==> config.mk <==
export PLATFORM = asap7
export DESIGN_NAME = mem_access_arbiter
export DESIGN_NICKNAME = d
export VERILOG_FILES = /design/src/rtl/mem_access_arbiter.sv
export SDC_FILE = /design/constraint.sdc
export NUM_CORES = 1
export LEC_CHECK = 0
export BUFFER_PORTS_ARGS = -buffer_cell BUFx4_ASAP7_75t_R
export CAP_MARGIN = 20
export CELL_PAD_IN_SITES_DETAIL_PLACEMENT = 1
export CELL_PAD_IN_SITES_GLOBAL_PLACEMENT = 1
export CORE_ASPECT_RATIO = 0.8
export CORE_MARGIN = 1.2
export CORE_UTILIZATION = 38
export CORNER = TC
export CTS_CLUSTER_DIAMETER = 50
export CTS_CLUSTER_SIZE = 28
export DETAILED_ROUTE_END_ITERATION = 6
export GPL_TIMING_DRIVEN = 0
export PLACE_DENSITY_LB_ADDON = 0.1
export SYNTH_ARGS = -nofsm -noshare
export SYNTH_HDL_FRONTEND = slang
export SYNTH_SLANG_ARGS = --single-unit
==> constraint.sdc <==
# times in ps, capacitances in fF
create_clock -name i_clk -period 590 [get_ports i_clk]
set_clock_uncertainty 20 [all_clocks]
set_input_delay 29.5 -clock i_clk [delete_from_list [all_inputs] [get_ports i_clk]]
set_output_delay 29.5 -clock i_clk [all_outputs]
set_load 1 [all_outputs]
==> src/rtl/mem_access_arbiter.sv <==
// Arbiter sharing the MEM-stage data memory between the pipeline and the debug unit.
// The pipeline has priority; debug is granted on an idle cycle or forced after MAX_WAIT busy cycles.
module mem_access_arbiter #(
    parameter int LEN      = 32,
    parameter int MAX_WAIT = 4,
    parameter int NB_WAIT  = 3
) (
    input  logic           i_clk,
    input  logic           i_rst,
    input  logic [LEN-1:0] i_pipe_addr,
    input  logic [LEN-1:0] i_pipe_wdata,
    input  logic           i_pipe_we,
    input  logic           i_pipe_re,
    output logic [LEN-1:0] o_pipe_rdata,
    output logic           o_pipe_stall,
    input  logic           i_dbg_req,
    input  logic           i_dbg_we,
    input  logic [LEN-1:0] i_dbg_addr,
    input  logic [LEN-1:0] i_dbg_wdata,
    output logic           o_dbg_ack,
    output logic [LEN-1:0] o_dbg_rdata,
    output logic [LEN-1:0] o_mem_addr,
    output logic [LEN-1:0] o_mem_wdata,
    output logic           o_mem_wea,
    output logic           o_mem_ena,
    input  logic [LEN-1:0] i_mem_rdata
);

    typedef enum logic [1:0] {IDLE, WAIT, ACCESS, DONE} state_t;

    localparam logic [NB_WAIT-1:0] WAIT_LAST = NB_WAIT'(MAX_WAIT - 1);

    state_t             state;
    logic [NB_WAIT-1:0] wait_cnt;
    logic               lat_we;
    logic [LEN-1:0]     lat_addr;
    logic [LEN-1:0]     lat_wdata;
    logic [LEN-1:0]     rdata_q;
    logic               fresh;
    logic               ack_q;
    logic               stall_q;
    logic               pipe_busy;
    logic               access;

    assign pipe_busy = i_pipe_re | i_pipe_we;
    assign access    = (state == ACCESS);

    always_ff @(posedge i_clk) begin
        if (i_rst) begin
            state     <= IDLE;
            wait_cnt  <= '0;
            lat_we    <= 1'b0;
            lat_addr  <= '0;
            lat_wdata <= '0;
            rdata_q   <= '0;
            fresh     <= 1'b0;
            ack_q     <= 1'b0;
            stall_q   <= 1'b0;
        end else begin
            case (state)
                IDLE: begin
                    if (i_dbg_req) begin
                        lat_we    <= i_dbg_we;
                        lat_addr  <= i_dbg_addr;
                        lat_wdata <= i_dbg_wdata;
                        wait_cnt  <= '0;
                        state     <= WAIT;
                    end
                end
                WAIT: begin
                    // wait_cnt only counts up while below WAIT_LAST, so it cannot wrap
                    if (!pipe_busy || wait_cnt == WAIT_LAST) begin
                        state   <= ACCESS;
                        stall_q <= 1'b1;
                    end else begin
                        wait_cnt <= wait_cnt + 1'b1;
                    end
                end
                ACCESS: begin
                    state   <= DONE;
                    stall_q <= 1'b0;
                    ack_q   <= 1'b1;
                    fresh   <= 1'b1;
                end
                DONE: begin
                    fresh <= 1'b0;
                    if (fresh && !lat_we) begin
                        rdata_q <= i_mem_rdata;
                    end
                    if (!i_dbg_req) begin
                        state <= IDLE;
                        ack_q <= 1'b0;
                    end
                end
                default: state <= IDLE;
            endcase
        end
    end

    // Memory read data arrives in the first DONE cycle; forward it until captured
    always_comb begin
        o_dbg_rdata = rdata_q;
        if (state == DONE && fresh && !lat_we) begin
            o_dbg_rdata = i_mem_rdata;
        end
    end

    assign o_mem_addr   = access ? lat_addr  : i_pipe_addr;
    assign o_mem_wdata  = access ? lat_wdata : i_pipe_wdata;
    assign o_mem_wea    = !i_rst && (access ? lat_we : i_pipe_we);
    assign o_mem_ena    = !i_rst && (access || pipe_busy);
    assign o_pipe_rdata = i_mem_rdata;
    assign o_pipe_stall = stall_q;
    assign o_dbg_ack    = ack_q;

endmodule
==> results.txt, run 1 <==
Syn nets: 753
Setup TNS: 0 ps
YS warnings: 1
Clock root cell: BUFx4
Clock transition at path regs: 29 ps
Worst-path maximum fanout: 10
Vias in the first global route: 7953
Final Hold Vio Count: 0
Dpl cell area: 109 um2
Slew margin rel.: 74.6%
Final net count: 1257
Hold_sp: i_rst
Via count: 7677
Die ar.: 275 um2
Post-Layout Cell Count: 1187
Data required, critical path: 541 ps
Rows: 46
Max Slew Vio Count: 0
Reg-to-Reg End: lat_addr[13]
Peak Freq: 2450 MHz
Clock network power share: 23.2%
Critical path launch point type: flop
Largest net degree at the start of global routing: 17
Critical path endpoint category: primary output
DR pass1 iterations: 4
Max IR drop VDD: 0.00189 V
M4 WL post-DR: 293 um
Routed WL: 2660 um
Power share of the combinational group: 34.2%
Die Y: 15.1 um
DR iter-0 viols: 103
Cell count along the critical path: 7
Routability Congestion: 0.531
Syn Area/Cell: 0.130 um2
Syn Inst Count: 587
Port Buf Inserts: 297
Wire length per cell: 2.24 um
Worst endpoint data arrival time: 359 ps
Total grt overflow: 0
# DRC: 0
Placed insts: 976
HP Class: input pin to flop
Finished Cell Area: 126 um2
Critical Path, Cell by Cell: INVx2, NAND2x2, BUFx3, BUFx3, NOR2x1, AO21x1, BUFx4
Sw frac: 27.8%
Final Cycle Share: 69.2%
Post-route ant nets: 0
Worst-Margin Slew: 81.2 ps
Clock Latency Late Sink: 67 ps
Ant. Diodes: 0
Core Util, Final: 64.2%
Sequential Area: 30.6 um2
Max clock buf depth: 2
PD cells: 4710 mW/mm2
WHS Path Cells: 4
Power share of the sequential group: 42.6%
First-pass GRT wire length: 4090 um
Internal power: 0.427 mW
Gr usage total: 11.7%
DP Wirelength: 1860 um
FF-to-FF Start: state[1]
FILL cells: 1601
Wire length on M2: 930 um
Flops & latches, synth: 105
Worst Path Class, Setup: flop to primary output
Area occupied by multi-input gates: 37.9 um2
R2R cell count: 6
Register area share after synthesis: 40.1%
Vias per cell: 6.47
Delay-heaviest family, CP: buffers and inverters
Initial Utilization: 38.9%
CTS resizes: 0
R2R setup slack: 297 ps
Hold-fix buffers, CTS: 196
Min cycle time layout: 409 ps
Post-Syn Area: 76.3 um2
Status: finished, final reports clean
Chip Width: 18.2 um
WHS Endpoint: state[0]
CTS tree: done
Core area: 196 um2
Post-place setup slack: 265 ps
Count of different cell masters after synthesis: 24
WP buf/inv: 4
Area growth, synth to finish: 64.8%
IO Pins: 298
CP dominant cell by count: BUFx3
WL M3: 1280 um
Max Cap Violations: 0
Final WS setup: 181 ps
Slowest stage delay, CP: 82 ps
H-tree levels: 3
Leakage: 124 nW
P_sw: 0.164 mW
Clock sinks: 105
Critical path's slowest cell: DFFHQNx1
CTS Buf Count: 9
RSZ-0062 raised after global routing: false
Final setup viols: 0
Share of cells above drive strength 1: 66.6%
Setup bufs post-CTS: 0
## worst register-to-register path, stage by stage, from the launching register on
cell and delay, ps:
DFFHQNx1 82, INVx2 31, OR3x2 51, BUFx12f 27, BUFx12f 25, NAND2x1 16
OA211x2 30
## worst max-delay path by stage
stage	from	endpoint	slack [ps]
after CTS	state[1]	o_mem_wdata[10]	186
after floorplan	state[0]	o_dbg_rdata[0]	321
after global placement	state[1]	o_mem_wdata[17]	267
final	state[1]	o_mem_wdata[10]	181
after detailed placement	state[1]	o_mem_wdata[24]	265
after global routing	state[1]	o_mem_wdata[10]	167
## power groups by stage
stage	Sequential (mW)	Combinational (mW)	Clock, mW
finish	0.252	0.202	0.138
global route	0.253	0.211	0.145
CTS	0.252	0.201	0.140
detailed placement	0.261	0.178	0
global placement	0.260	0.176	0
floorplan	0.259	0.100	0
## metrics by stage
stage                     hold WS (ps)  total power [mW]
after global placement            46.3             0.436
after detailed placement          46.0             0.439
after global routing              2.49             0.609
final                             5.95             0.592
after CTS                         3.33             0.593
after floorplan                   28.9             0.359
## metal layers
layer / global-route usage, % / vias to the layer above / share of wire, %
M6: 0 / 0 / 0
M4: 5.61 / 171 / 11
M7: 0 / - / 0
M1: - / 3004 / -
M5: 3.92 / 0 / 6.0
M3: 24.3 / 520 / 48
M2: 22.9 / 3982 / 35
## placed cells by master, fill, tap and decap left out
cell      count
BUFx4       306
BUFx2       258
DFFHQNx1    105
NAND2x1     100
OA211x2      98
AO21x1       69
NOR2x1       68
OA21x2       34
BUFx3        14
INVx1         7
AOI21x1       6
BUFx12f       5
AND3x1        4
OR4x1         2
BUFx6f        2
INVx2         2
AND2x2        2
OR3x1         2
BUFx24        2
NAND2x2       1
OR3x2         1
BUFx4f        1
AND4x1        1
AO32x1        1
OR5x1         1
OR2x2         1
INVx6         1
INVx3         1
## cell families (layout without fill, tap and decap cells)
| logic type | after synthesis | in the layout | share of synthesized area (%) |
|---|---|---|---|
| AND/OR/NAND/NOR | 183 | 183 | 21.2 |
| flip-flops | 105 | 105 | 40.1 |
| AO/OA/AOI/OAI | 208 | 208 | 28.5 |
| buffers and inverters | 91 | 599 | 10.2 |
## synth_stat cells, drive strengths merged
library cell / number / area [um2]
AO21: 69 / 6.04
NAND2: 101 / 8.89
OA211: 98 / 11.4
NOR2: 68 / 5.95
AND2: 2 / 0.175
OR4: 2 / 0.204
OR3: 3 / 0.277
OR5: 1 / 0.117
OR2: 1 / 0.0875
INV: 9 / 0.423
DFFHQN: 105 / 30.6
AND3: 4 / 0.350
AO32: 1 / 0.117
BUF: 82 / 7.32
AND4: 1 / 0.102
AOI21: 6 / 0.700
OA21: 34 / 3.47
## registers in the layout, indices dropped and copies added (netlist names)
name          count
lat_addr         32
wait_cnt          3
o_dbg_ack         1
rdata_q          32
lat_we            1
fresh             1
state             2
lat_wdata        32
o_pipe_stall      1
## final cells by class
cell class / instances / share of cell area, %
inverter: 9 / 0.336
clock buffer: 13 / 1.54
clock inverter: 2 / 0.151
timing repair buffer: 493 / 35.5
tap: 92 / 2.13
sequential: 105 / 24.4
multi-input combinational: 391 / 30.2
buffer: 82 / 5.82
Power figures use the tool's default switching activity.
==> run 2: changes to the inputs <==
ABC_AREA = 1   (was not set)
CORE_UTILIZATION = 33   (was 38)
clock period = 340 ps   (was 590 ps; I/O delays follow)
==> results.txt, run 2 <==
Status: finished, violations left
Failing checks: negative setup slack
Commonest non-fill, non-tap cell in the layout: BUFx2
Post-place setup slack: 54.5 ps (-210 ps)
Worst Path Class, Setup: flop to primary output
First-pass GRT wire length: 4190 um (+2.5%)
Critical path endpoint category: primary output
Final setup viols: 42 (+42)
Clock transition at path regs: 32 ps (+3 ps)
DR iter-0 viols: 111 (+7.8%)
Share of cells above drive strength 1: 67.0% (+0.47 points)
IO Pins: 298 (unchanged)
Peak Freq: 2870 MHz
Port Buf Inserts: 297 (unchanged)
Critical path launch point type: flop
Core Util, Final: 60.9% (-3.3 points)
Cell count along the critical path: 9 (+2)
Final net count: 1490 (+19%)
Worst setup startpoint: state[1]
WHS Path Cells: 6 (+2)
Final Hold Vio Count: 0 (unchanged)
Ant. Diodes: 0 (unchanged)
Count of different cell masters after synthesis: 24 (unchanged)
Clock Latency Late Sink: 68 ps (about the same)
RSZ-0062 raised after global routing: true
YS warnings: 1 (unchanged)
Area growth, synth to finish: 81.3%
Worst-Margin Slew: 70.7 ps (-10.5 ps)
CTS tree: done
Post-Syn Area: 83.8 um2 (+9.9%)
Max IR drop VDD: 0.00337 V (+78%)
CTS Buf Count: 9 (unchanged)
Internal power: 0.783 mW (+83%)
Critical path's slowest cell: DFFHQNx1
Top flop regs: lat_addr: 32 flops, lat_wdata: 32 flops, rdata_q: 32 flops
Core area: 249 um2 (+27%)
Slew margin rel.: 77.9% (+3.3 points)
Clock root cell: BUFx4
Post-Layout Cell Count: 1433 (+21%)
Max Slew Vio Count: 0 (unchanged)
Hold WS: 3.94 ps (-2.01 ps)
Vias in the first global route: 8289 (+4.2%)
Dpl cell area: 117 um2 (+7.2%)
Final WS setup: -8.16 ps (-190 ps)
Initial Utilization: 33.6% (-5.4 points)
Critical Path, Cell by Cell: BUFx12, INVx8, AND4x1, BUFx6f, INVx8, BUFx3, NAND2x2, NAND2x1, BUFx4
DR pass1 iterations: 4 (unchanged)
Die ar.: 337 um2 (+22%)
Syn Area/Cell: 0.127 um2 (-2.6%)
Slowest stage delay, CP: 58 ps (-24 ps)
Register area share after synthesis: 36.5% (-3.6 points)
Min cycle time layout: 348 ps
Final Cycle Share: 102%
Leakage: 165 nW (+33%)
Power share of the combinational group: 37.6% (+3.4 points)
Routed WL: 2820 um (+5.8%)
Placed insts: 1063 (+8.9%)
DP Wirelength: 1920 um (+3.4%)
Via count: 8422 (+9.7%)
Most frequent cells in the layout: BUFx2 (357), BUFx4 (241), NAND2x1 (136), DFFHQNx1 (105), BUFx4f (69)
Worst-path maximum fanout: 8 (-2)
Total grt overflow: 0 (unchanged)
Yosys top cell area share: 36.5% (-3.6 points)
# DRC: 0 (unchanged)
Commonest cells in the netlist: NAND2x1 (137), DFFHQNx1 (105), NOR2x1 (72)
Data required, critical path: 303 ps (-237 ps)
Delay-heaviest family, CP: buffers and inverters
Finished Cell Area: 152 um2 (+21%)
Gr usage total: 9.65% (-2.0 points)
Largest net degree at the start of global routing: 18 (+1)
WP buf/inv: 6 (+2)
Rows: 52 (+13%)
Max clock buf depth: 2 (unchanged)
Syn Inst Count: 662 (+13%)
R2R cell count: 7 (+1)
Top-count cell post-synth: NAND2x1
Vias per cell: 5.88 (-9.1%)
Cell taking the most area after synthesis: DFFHQNx1
Worst endpoint data arrival time: 311 ps (-48 ps)
Top FF cell, synth: DFFHQNx1
Post-route ant nets: 0 (unchanged)
Die Y: 16.7 um (+10%)
Clock sinks: 105 (unchanged)
CP dominant cell by count: INVx8
Total Power: 1.11 mW (+87%)
Clock network power share: 22.7% (-0.5 points)
Wire length per cell: 1.97 um (-12%)
PD cells: 7280 mW/mm2 (+55%)
Power share of the sequential group: 39.7% (-2.9 points)
Flops & latches, synth: 105 (unchanged)
Sw frac: 29.1% (+1.4 points)
Setup TNS: -164 ps (-164 ps)
P_sw: 0.322 mW (+96%)
Max Cap Violations: 0 (unchanged)
Routability Congestion: 0.552 (+4.0%)
Most area-consuming cells after synthesis: DFFHQNx1 (37%), NAND2x1 (14%), OA211x2 (9.2%), NOR2x1 (7.5%), AO21x1 (7.0%)
Post-synth ARST share: 0% (unchanged)
Syn nets: 828 (+10%)
HP Class: input pin to flop
Hold_sp: i_pipe_we
FF-to-FF Start: state[0]
H-tree levels: 3 (unchanged)
Chip Width: 20.2 um (+11%)
==> run 2: cell types whose count changed in the layout (fill, tap and decap cells not counted), sizes merged, moves of 4 or more <==
cell and delta:
OAI21 +4, NAND2 +66, INV +38, OA211 -32
OA21 -28, AOI21 +35, NOR2 +5, AND3 -4
BUF +156
==> run 2: worst min-delay path, cell delays in order <==
cell and delay (ps):
BUFx4 20, INVx1 11, NAND2x1 16, NAND2x1 15
OAI22x1 20, AOI21x1 11
==> run 2: cells by family (layout without fill, tap and decap cells) <==
family	count (synthesis)	after routing	synth area share, %
and+or+nand+nor	245	245	28.2
DFF	105	105	36.5
buffers and inverters	127	794	11.9
AOI/OAI and AO/OA	185	185	23.4
==> run 2: repair_timing <==
action / CTS / global route
gates resized for setup: 80 / 76
hold buffers: 227 / 75
setup buffers: 35 / 8
gates cloned: 6 / 3
pin swaps: 31 / 25
endpoints found under the hold margin: 104 / 31
endpoints found under the setup margin: 96 / 91
==> run 2: worst paths after layout <==
check / end / slack, ps
setup / recovery: o_dbg_rdata[30] / -8
hold / removal: o_pipe_stall / 4
setup reg to reg: lat_wdata[6] / 41
hold reg to reg: o_pipe_stall / 31
==> run 2: final cells by class <==
cell class | instances | area (um2)
clock buffers | 13 | 1.98
plain buffers | 80 | 8.69
fillers | 1965 | 97.5
multi-input cells | 430 | 45.3
clock inverters | 3 | 0.496
well taps | 104 | 3.03
repair buffers | 651 | 59.4
flip-flops and latches | 105 | 30.6
inverters | 47 | 2.41
==> run 2: per-layer routing <==
| layer | vias to the layer above | GRT usage (%) | wire [um] |
|---|---|---|---|
| M7 | - | 0 | 0 |
| M6 | 0 | 0 | 0 |
| M5 | 0 | 4.02 | 167 |
| M4 | 173 | 4.13 | 255 |
| M3 | 455 | 18.2 | 1300 |
| M2 | 4351 | 21.0 | 1100 |
| M1 | 3443 | - | - |
==> run 2: power groups by stage <==
stage	logic, mW	registers (mW)	clock network (mW)
final	0.416	0.439	0.251
after global routing	0.436	0.441	0.266
after CTS	0.378	0.434	0.256
after detailed placement	0.310	0.449	0
after global placement	0.309	0.449	0
after floorplan	0.176	0.447	0
